### config.mk
export PLATFORM = ihp-sg13g2
export DESIGN_NAME = axi_lite_master
export DESIGN_NICKNAME = d
export VERILOG_FILES = /design/src/rtl/axi_lite_master.sv
export SDC_FILE = /design/constraint.sdc
export NUM_CORES = 1
export LEC_CHECK = 0
export BUFFER_PORTS_ARGS = -buffer_cell sg13g2_buf_2
export CAP_MARGIN = 20
export CORE_ASPECT_RATIO = 0.6
export CORE_MARGIN = 20
export CORE_UTILIZATION = 53
export CTS_BUF_LIST = sg13g2_buf_8
export DETAILED_ROUTE_END_ITERATION = 8
export GPL_TIMING_DRIVEN = 0
export PLACE_DENSITY = 0.91
export SYNTH_ARGS = -nofsm -noshare
export SYNTH_HDL_FRONTEND = slang
export SYNTH_SLANG_ARGS = --single-unit
### constraint.sdc
create_clock -name clk -period 1.3 [get_ports clk]
set_input_delay 0.13 -clock clk [delete_from_list [all_inputs] [get_ports clk]]
set_output_delay 0.13 -clock clk [all_outputs]
set_load 0.02 [all_outputs]
### src/rtl/axi_lite_master.sv
// axi_lite_master
// Single-outstanding AXI4-Lite initiator for the load/store unit. Converts a
// byte/half/word load or store into one AXI4-Lite read or write, generating
// write strobes, aligning store data, and extracting/extending load data.
//
// Build option: define AXI_MASTER_ALIGN_CHECK_EN to reject misaligned half and
// word accesses locally (error response, no AXI traffic). Without it, such
// accesses are issued unchanged and bytes past the word boundary are dropped.
module axi_lite_master (
  input  logic        clk,
  input  logic        rst,

  // Load/store request
  input  logic        req_valid,
  output logic        req_ready,
  input  logic        req_we,
  input  logic [31:0] req_addr,
  input  logic [1:0]  req_size,
  input  logic        req_signed,
  input  logic [31:0] req_wdata,

  // Completion
  output logic        resp_valid,
  output logic [31:0] resp_rdata,
  output logic        resp_err,

  // AXI4-Lite read address / data
  output logic [31:0] axi_araddr,
  output logic        axi_arvalid,
  output logic [2:0]  axi_arprot,
  input  logic        axi_arready,
  input  logic [31:0] axi_rdata,
  input  logic [1:0]  axi_rresp,
  input  logic        axi_rvalid,
  output logic        axi_rready,

  // AXI4-Lite write address / data / response
  output logic [31:0] axi_awaddr,
  output logic        axi_awvalid,
  output logic [2:0]  axi_awprot,
  input  logic        axi_awready,
  output logic [31:0] axi_wdata,
  output logic [3:0]  axi_wstrb,
  output logic        axi_wvalid,
  input  logic        axi_wready,
  input  logic [1:0]  axi_bresp,
  input  logic        axi_bvalid,
  output logic        axi_bready
);

  typedef enum logic [2:0] {
    IDLE,
    RD_ADDR,
    RD_DATA,
    WR_REQ,
    WR_RESP,
    DONE
  } state_t;

  state_t      state_reg;

  // Latched request attributes needed when the read data comes back
  logic [1:0]  off_reg;
  logic [1:0]  size_reg;
  logic        signed_reg;

  // Registered AXI and response outputs
  logic [31:0] araddr_reg;
  logic        arvalid_reg;
  logic        rready_reg;
  logic [31:0] awaddr_reg;
  logic        awvalid_reg;
  logic [31:0] wdata_reg;
  logic [3:0]  wstrb_reg;
  logic        wvalid_reg;
  logic        bready_reg;
  logic        resp_valid_reg;
  logic [31:0] resp_rdata_reg;
  logic        resp_err_reg;

  logic        req_misaligned;
  logic        aw_done;
  logic        w_done;

  // Only the upper response bit distinguishes SLVERR/DECERR from OKAY/EXOKAY
  logic        unused_resp_lsb;
  assign unused_resp_lsb = axi_rresp[0] ^ axi_bresp[0];

  // Strobe covers the access size, moved to the addressed byte lane; lanes
  // shifted past bit 3 fall off the end of the word.
  function automatic logic [3:0] strobe_for(input logic [1:0] size, input logic [1:0] off);
    logic [3:0] base;
    case (size)
      2'd0:    base = 4'b0001;
      2'd1:    base = 4'b0011;
      default: base = 4'b1111;
    endcase
    return base << off;
  endfunction

  // Right-aligned store data moved to its byte lane
  function automatic logic [31:0] align_wdata(input logic [31:0] data, input logic [1:0] off);
    return data << {off, 3'b000};
  endfunction

  // Bring the addressed lane down to bit 0, then truncate and extend
  function automatic logic [31:0] extract_rdata(input logic [31:0] data, input logic [1:0] size,
                                                input logic [1:0] off, input logic sgn);
    logic [31:0] sh;
    logic [31:0] res;
    sh = data >> {off, 3'b000};
    case (size)
      2'd0:    res = sgn ? {{24{sh[7]}}, sh[7:0]} : {24'd0, sh[7:0]};
      2'd1:    res = sgn ? {{16{sh[15]}}, sh[15:0]} : {16'd0, sh[15:0]};
      default: res = sh;
    endcase
    return res;
  endfunction

`ifdef AXI_MASTER_ALIGN_CHECK_EN
  // Half needs addr[0]=0; word (size 2 or 3) needs addr[1:0]=0
  assign req_misaligned = ((req_size == 2'd1) && req_addr[0]) ||
                          (req_size[1] && (req_addr[1:0] != 2'b00));
`else
  assign req_misaligned = 1'b0;
`endif

  // A write channel counts as finished once its valid is low or accepted now
  assign aw_done = !awvalid_reg || axi_awready;
  assign w_done  = !wvalid_reg  || axi_wready;

  // Accept only when idle, and never while reset is held
  assign req_ready = (state_reg == IDLE) && !rst;

  assign axi_araddr  = araddr_reg;
  assign axi_arvalid = arvalid_reg;
  assign axi_arprot  = 3'b000;
  assign axi_rready  = rready_reg;
  assign axi_awaddr  = awaddr_reg;
  assign axi_awvalid = awvalid_reg;
  assign axi_awprot  = 3'b000;
  assign axi_wdata   = wdata_reg;
  assign axi_wstrb   = wstrb_reg;
  assign axi_wvalid  = wvalid_reg;
  assign axi_bready  = bready_reg;
  assign resp_valid  = resp_valid_reg;
  assign resp_rdata  = resp_rdata_reg;
  assign resp_err    = resp_err_reg;

  // Transaction FSM with all outputs registered
  always_ff @(posedge clk) begin
    if (rst) begin
      state_reg      <= IDLE;
      off_reg        <= 2'd0;
      size_reg       <= 2'd0;
      signed_reg     <= 1'b0;
      araddr_reg     <= 32'd0;
      arvalid_reg    <= 1'b0;
      rready_reg     <= 1'b0;
      awaddr_reg     <= 32'd0;
      awvalid_reg    <= 1'b0;
      wdata_reg      <= 32'd0;
      wstrb_reg      <= 4'd0;
      wvalid_reg     <= 1'b0;
      bready_reg     <= 1'b0;
      resp_valid_reg <= 1'b0;
      resp_rdata_reg <= 32'd0;
      resp_err_reg   <= 1'b0;
    end else begin
      case (state_reg)
        IDLE: begin
          if (req_valid) begin
            off_reg    <= req_addr[1:0];
            size_reg   <= req_size;
            signed_reg <= req_signed;
            if (req_misaligned) begin
              // Rejected locally: immediate error completion, nothing on AXI
              resp_valid_reg <= 1'b1;
              resp_err_reg   <= 1'b1;
              resp_rdata_reg <= 32'd0;
              state_reg      <= DONE;
            end else if (req_we) begin
              awaddr_reg  <= {req_addr[31:2], 2'b00};
              wdata_reg   <= align_wdata(req_wdata, req_addr[1:0]);
              wstrb_reg   <= strobe_for(req_size, req_addr[1:0]);
              awvalid_reg <= 1'b1;
              wvalid_reg  <= 1'b1;
              state_reg   <= WR_REQ;
            end else begin
              araddr_reg  <= {req_addr[31:2], 2'b00};
              arvalid_reg <= 1'b1;
              state_reg   <= RD_ADDR;
            end
          end
        end

        RD_ADDR: begin
          if (axi_arready) begin
            arvalid_reg <= 1'b0;
            rready_reg  <= 1'b1;
            state_reg   <= RD_DATA;
          end
        end

        RD_DATA: begin
          if (axi_rvalid) begin
            rready_reg     <= 1'b0;
            resp_rdata_reg <= extract_rdata(axi_rdata, size_reg, off_reg, signed_reg);
            resp_err_reg   <= axi_rresp[1];
            resp_valid_reg <= 1'b1;
            state_reg      <= DONE;
          end
        end

        WR_REQ: begin
          // Address and data channels retire independently
          if (axi_awready) begin
            awvalid_reg <= 1'b0;
          end
          if (axi_wready) begin
            wvalid_reg <= 1'b0;
          end
          if (aw_done && w_done) begin
            bready_reg <= 1'b1;
            state_reg  <= WR_RESP;
          end
        end

        WR_RESP: begin
          if (axi_bvalid) begin
            bready_reg     <= 1'b0;
            resp_rdata_reg <= 32'd0;
            resp_err_reg   <= axi_bresp[1];
            resp_valid_reg <= 1'b1;
            state_reg      <= DONE;
          end
        end

        DONE: begin
          // Single-cycle completion pulse; response fields cleared behind it
          resp_valid_reg <= 1'b0;
          resp_err_reg   <= 1'b0;
          resp_rdata_reg <= 32'd0;
          state_reg      <= IDLE;
        end

        default: begin
          state_reg <= IDLE;
        end
      endcase
    end
  end

endmodule

# Word level (Yosys, flattened, before mapping)
# Index checks and enable logic that the tools add are counted.
# totals
regBits	143
latchBits	0
ramBits	0
romBits	0
input_bits	112
out_inout_bits	146
wordCells	101
memories	0
# classes
add_sub_neg	0
multipliers	0
n_div	0
order_cmp	0
n_eq_ne	16
shift	3
mux	40
n_bitwise	1
n_reduce_logical	25
# ops
op	n
2-to-1 mux 32 bit	4
one-hot mux 32 bit (3 select lines)	1
one-hot mux 32 bit (2 select lines)	1
left shift 32 x 5 -> 32 bit	1
>> shifter 32 x 5 -> 32 bit	1
!= test 2 bit (second input constant)	9
2-to-1 mux 4 bit	4
2-to-1 mux 1 bit	15
2-to-1 mux 3 bit	5
one-hot mux 3 bit (5 select lines)	1
AND reduction 3 bit	5
AND reduction 4 bit	3
one-hot mux 1 bit (2 select lines)	5
one-hot mux 4 bit (2 select lines)	1
nonzero test 2 bit	4
equality test 3 x 2 -> 1 bit (second input constant)	2
equality test 3 bit (second input constant)	2
one-hot mux 1 bit (3 select lines)	2
AND reduction 5 bit	1
equality test 2 x 1 -> 1 bit (second input constant)	2
zero test 2 bit	2
left shift 4 x 2 -> 4 bit	1
equality test 3 x 1 -> 1 bit (second input constant)	1
zero test 1 bit	3
other kinds (7)	9

# Depth between registers and ports, before layout
# logic_depth
word_depth	7
depth_mapped	9
ltp_nobuf	4

# Worst setup path after synthesis
# OpenSTA, ideal clock, no wires.
# synth_path
kind	reg-to-reg
startpoint	register state_reg[1]
endpoint	register resp_rdata_reg[30], in the netlist resp_rdata[30]
setup_ps	119
arrival_ps	1014
required_time_ps	1181
setup_slack_ps	167
stages_incl_launch_ff	10
n_path_buf	5
synth_period_minus_slack_ps	1133
cell_sequence	dfrbpq_1 -> buf_8 -> nor2b_2 -> buf_8 -> nand3_1 -> buf_4 -> or4_1 -> buf_4 -> buf_16 -> nand3_1
# synth_between
elab_chain_len	3
word_cells_on_any_way	8
classes_between	eq/ne (5); mux (1); reduce/logical (2)
# synth_rtl
item	line_no	rtl
from (decl)	60	state_t state_reg;
from (signal assigned)	153	state_reg <= IDLE;
from (signal assigned)	181	state_reg <= DONE;
from (signal assigned)	188	state_reg <= WR_REQ;
equality test 3 bit or equality test 3 x 2 -> 1 bit (tied branches)	170	case (state_reg)
!= test 2 bit (no line) or nonzero test 3 bit (tied branches)	--	
AND reduction 3 bit (no line)	--	
to (signal assigned)	208	resp_rdata_reg <= extract_rdata(axi_rdata, size_reg, off_reg, signed_reg);
to (decl)	78	logic [31:0] resp_rdata_reg;
# Parallel ways exist; a longest one is shown, timed or not.
# A chain may end at the register's enable or synchronous reset.

# Worst setup path in the final report
# layout_path
startpoint	input req_addr[0]
endpoint	register wdata_reg[6], in the netlist axi_wdata[6]
# layout_between
elab_chain_len	1
# layout_rtl
item	line_no	rtl
from (decl)	17	input logic [31:0] req_addr,
left shift 32 x 5 -> 32 bit	103	return data << {off, 3'b000};
to (signal assigned)	184	wdata_reg <= align_wdata(req_wdata, req_addr[1:0]);
to (decl)	73	logic [31:0] wdata_reg;
# No other way between the ends.

==> impl_summary.md <==
Place
After detailed placement, the total cell area comes to around 17000 sq um. The final weighted congestion in routability-driven placement is between 0.5 and 0.6. The quantity of I/O buffers inserted on ports is approximately 240.

The detailed placement HPWL is ~31000 um.

Timing
In the finished design, the share of the clock period the worst path needs comes to 1.000. The relative slew slack is 0.8774. The final-layout worst hold slack is approximately 14 ps. In the final timing run, aggregate negative setup slack is -0.3235 ps. Setup violations remaining at the end of the flow were counted as 1. The max-slew violation count is 0. The routed design could run at a clock period as short as around 1300 ps. Setup slack on the critical path of the routed design comes to -0.3235 ps. The total count of hold-check failures in the final report is 0. The worst-case clock skew is approximately 7.1 ps.

Derived from the worst setup path, the maximum achievable clock frequency is slightly below 800 MHz. The slew at the pin with the worst max-slew slack is slightly above 300 ps. The number of max-fanout violations in the final report is 1.

Synthesis
After synthesis the cells add up to roughly 13000 sq um. The most area-hungry cell type in the Yosys netlist is dfrbpq_1. The number of warning messages in the yosys log is 1. The cell count after synthesis is roughly 790. Of the post-synthesis cell area, the dominant cell type holds 0.5282. A synthesized cell averages approximately 17 sq um. The sequential area share after synthesis is 0.5282. In the post-synthesis netlist, the biggest area contributors are dfrbpq_1 53%, nand2_1 9.0%, a21oi_1 7.5%, mux2_1 7.5%, nand3_1 3.1%. The most instantiated library cell after synthesis is nand2_1. The synthesized design contains 143 register bits. The commonest cells after synthesis are 164 x nand2_1, 143 x dfrbpq_1, 110 x a21oi_1, 55 x mux2_1, 46 x nand3_1. The most frequently used flop master after synthesis is dfrbpq_1. The number of distinct standard cells referenced by the synthesized netlist is 30.

Setup path
The signal on the critical path passes through buf_4 > buf_2 > buf_4 > buf_1 > buf_2 > buf_2 > nor2_2 > buf_1 > nand3_1 > a21oi_1. The number of buffers and inverters on the critical path is 7. The critical path launch point type is an input pin. The most numerous cell on the critical path is buf_2. The setup path with the least slack is of type in2reg.

For this run, the slowest stage of the critical path takes ~200 ps. The category of the worst setup path capture point is a flop. The required time of the critical path is ~1500 ps. Grouping stages by cell kind, the critical path spends the most delay in buffers and inverters. In this run the worst path has a maximum fanout of 8. Data arrives at the worst endpoint at about 1500 ps. The number of cells on the worst reg-to-reg path is 8. On the critical path, the stage with the largest delay is an instance of buf_1. The logic depth of the worst path, buffers included is 10.

Routing
For this block, the initial DRC count from the detailed router was 510. After detailed routing, the average wire length per cell comes to a little over 30 um. The detail route stage leaves a number of antenna-violating nets equal to 0.

The total routed wirelength is 40660 um. Using the TritonRoute via totals, the vias-per-cell ratio works out to approximately 5.6. The post-detailed-route DRC marker count is 0. The detailed router placed around 7500 vias in this run. The first detailed-routing pass took 4 iterations.

Global routing
Entering global routing, the biggest net connects 17 pins. The initial antenna violation count is 0. Metal2 is the most crowded layer.

The global routing Metal4 resource utilization is 0.005337. The wire length of the first global-routing pass is 57660 um. The via count of the first global-routing pass is 7608. Across every metal layer, demand over resource in global routing totals 0.1303.

For this run the aggregate overflow at the end of global routing stands at 0. For this run, global-route usage on Metal3 was measured as 0.2186. For this run, global-route usage on Metal2 was measured as 0.3068.

CTS
The clock latency reported for the late side of the worst-skew pair is roughly 300 ps. The post-CTS clock slew at the launch and capture registers of the worst setup and hold paths is roughly 30 ps. The number of sinks on the clock net is between 100 and 150.

The CTS tree is done. The H-tree generated during clock tree synthesis spans 5 levels. In this run, CTS created clock tree buffers numbering 49.

The maximum count of clock buffers along a single path is 3. The cell sitting at the root of the clock tree is a buf_8.

Floorplan
The core footprint is about 24000 sq um. The well-tap cell count is 0. The initial utilization of the core area, before any placement, comes to 0.5548.

Pin placement for this block handled ~260 I/O pins. The die covers 39700 sq um. The count of standard-cell rows is 31. The x dimension of the die is between 200 and 250 um. The floorplan die height is approximately 160 um.

Finish
The share of layout cells above drive strength 1 is 0.2898. The net count of the finished layout is 1424. The core occupancy in the finished layout is 0.7895.

With fillers left out, the area of the finished cells amounts to roughly 19000 sq um. The layout overhead on the synthesized area is 42.28%. The repair_antennas step left the layout with diodes totalling 0.

Pwr
The share of power burned in the clock network is 0.312. The share of total power dissipated in sequential elements is 0.485. The peak supply drop is between 15 and 20 mV.

The power density relative to cell area is about 730 nW/um^2. Of the total power, the share spent switching nets is 0.2339. The power dissipated by switching net loads is approximately 0.0032 W. The design internal power is between 0.01 and 0.015 W.

The part of the total power dissipated in combinational logic is 0.203. The reported leakage power is around 470 nW.

Status
The final reports fail on fanout limit, setup timing. The run finished, with violations left.

Worst hold path
The path class of the tightest hold or removal check is in2reg. The cell count of the worst hold path is 3.

Job
Across the run, the number of max-cap violations was 0.
-- power groups by stage --
stage	clock, W	combinational (W)	sequential (W)
floorplan	0	0.00132	0.00688
finish	0.00430	0.00280	0.00668
detailed placement	0	0.00246	0.00671
global placement	0	0.00229	0.00669
CTS	0.00427	0.00263	0.00667
global route	0.00451	0.00298	0.00670
-- cells in the final DEF (no fill, tap or decap), types with 2 or more instances in the layout --
cell and n:
buf_2 284, nand2_1 162, tiehi 143, dfrbpq_1 141
a21oi_1 109, buf_1 69, buf_8 68, mux2_1 55
nand3_1 46, nand2b_1 40, nor2_1 27, inv_1 25
a22oi_1 19, buf_4 16, a221oi_1 15, or2_1 13
nor2b_1 13, dlygate4sd3_1 12, o21ai_1 11, nor3_1 11
tielo 10, nand3b_1 8, nor2b_2 4, and2_1 4
and3_1 2, nor2_2 2, or4_1 2, buf_16 2
or3_1 2, nand2_2 2, dfrbpq_2 2
-- per-stage QoR --
step | instances | setup slack [ps] | total power [W]
final | 1325 | -0.3235 | 0.01378
after global routing | 1325 | -8.281 | 0.01419
after CTS | 1314 | 8.011 | 0.01357
after detailed placement | 1236 | -401.0 | 0.009162
after global placement | 1180 | 61.85 | 0.008983
after floorplan | 938 | 167.0 | 0.008201
-- cell type report --
class                   instances  area [sq um]
flip-flops and latches        143          7009
multi-input cells             552          5409
fillers                       938          5033
repair buffers                326          3195
clock buffers                  49          1156
tie cells                     153          1110
plain buffers                  76         849.1
clock inverters                15         81.65
inverters                      11         61.69
-- timing repair --
item	CTS	global route
pin swaps	4	6
hold buffers	8	4
endpoints found under the setup margin	114	98
hold endpoints to repair	9	4
gates resized for setup	48	36
setup buffers	7	9
-- final timing paths --
check             slack [ps]        endpoint            from
setup / recovery        -0.3    axi_wdata[6]     req_addr[0]
hold / removal            10   axi_araddr[6]     req_addr[6]
setup reg to reg          30    axi_wdata[8]    state_reg[2]
hold reg to reg          280  resp_rdata[14]  resp_rdata[14]
-- metal layers --
metal | vias up | wire [um]
Metal1 | 3685 | -
Metal2 | 3500 | 20160
Metal3 | 270 | 18540
Metal4 | 2 | 1946
Metal5 | - | 10
-- worst reg2reg max path, stage delays in order, from the launching register on --
cell and delay, ps:
dfrbpq_1 180, buf_8 80, nor2_2 80, and3_1 130
buf_2 100, buf_2 100, buf_1 200, nand3_1 150
a21oi_1 120
-- logic make-up after synthesis --
family          synth area share
flops                     0.5282
mux                      0.07812
other cells             0.001094
simple gates              0.2122
buf+inv                  0.06567
compound gates            0.1147
(Power assumes the default switching activity.)
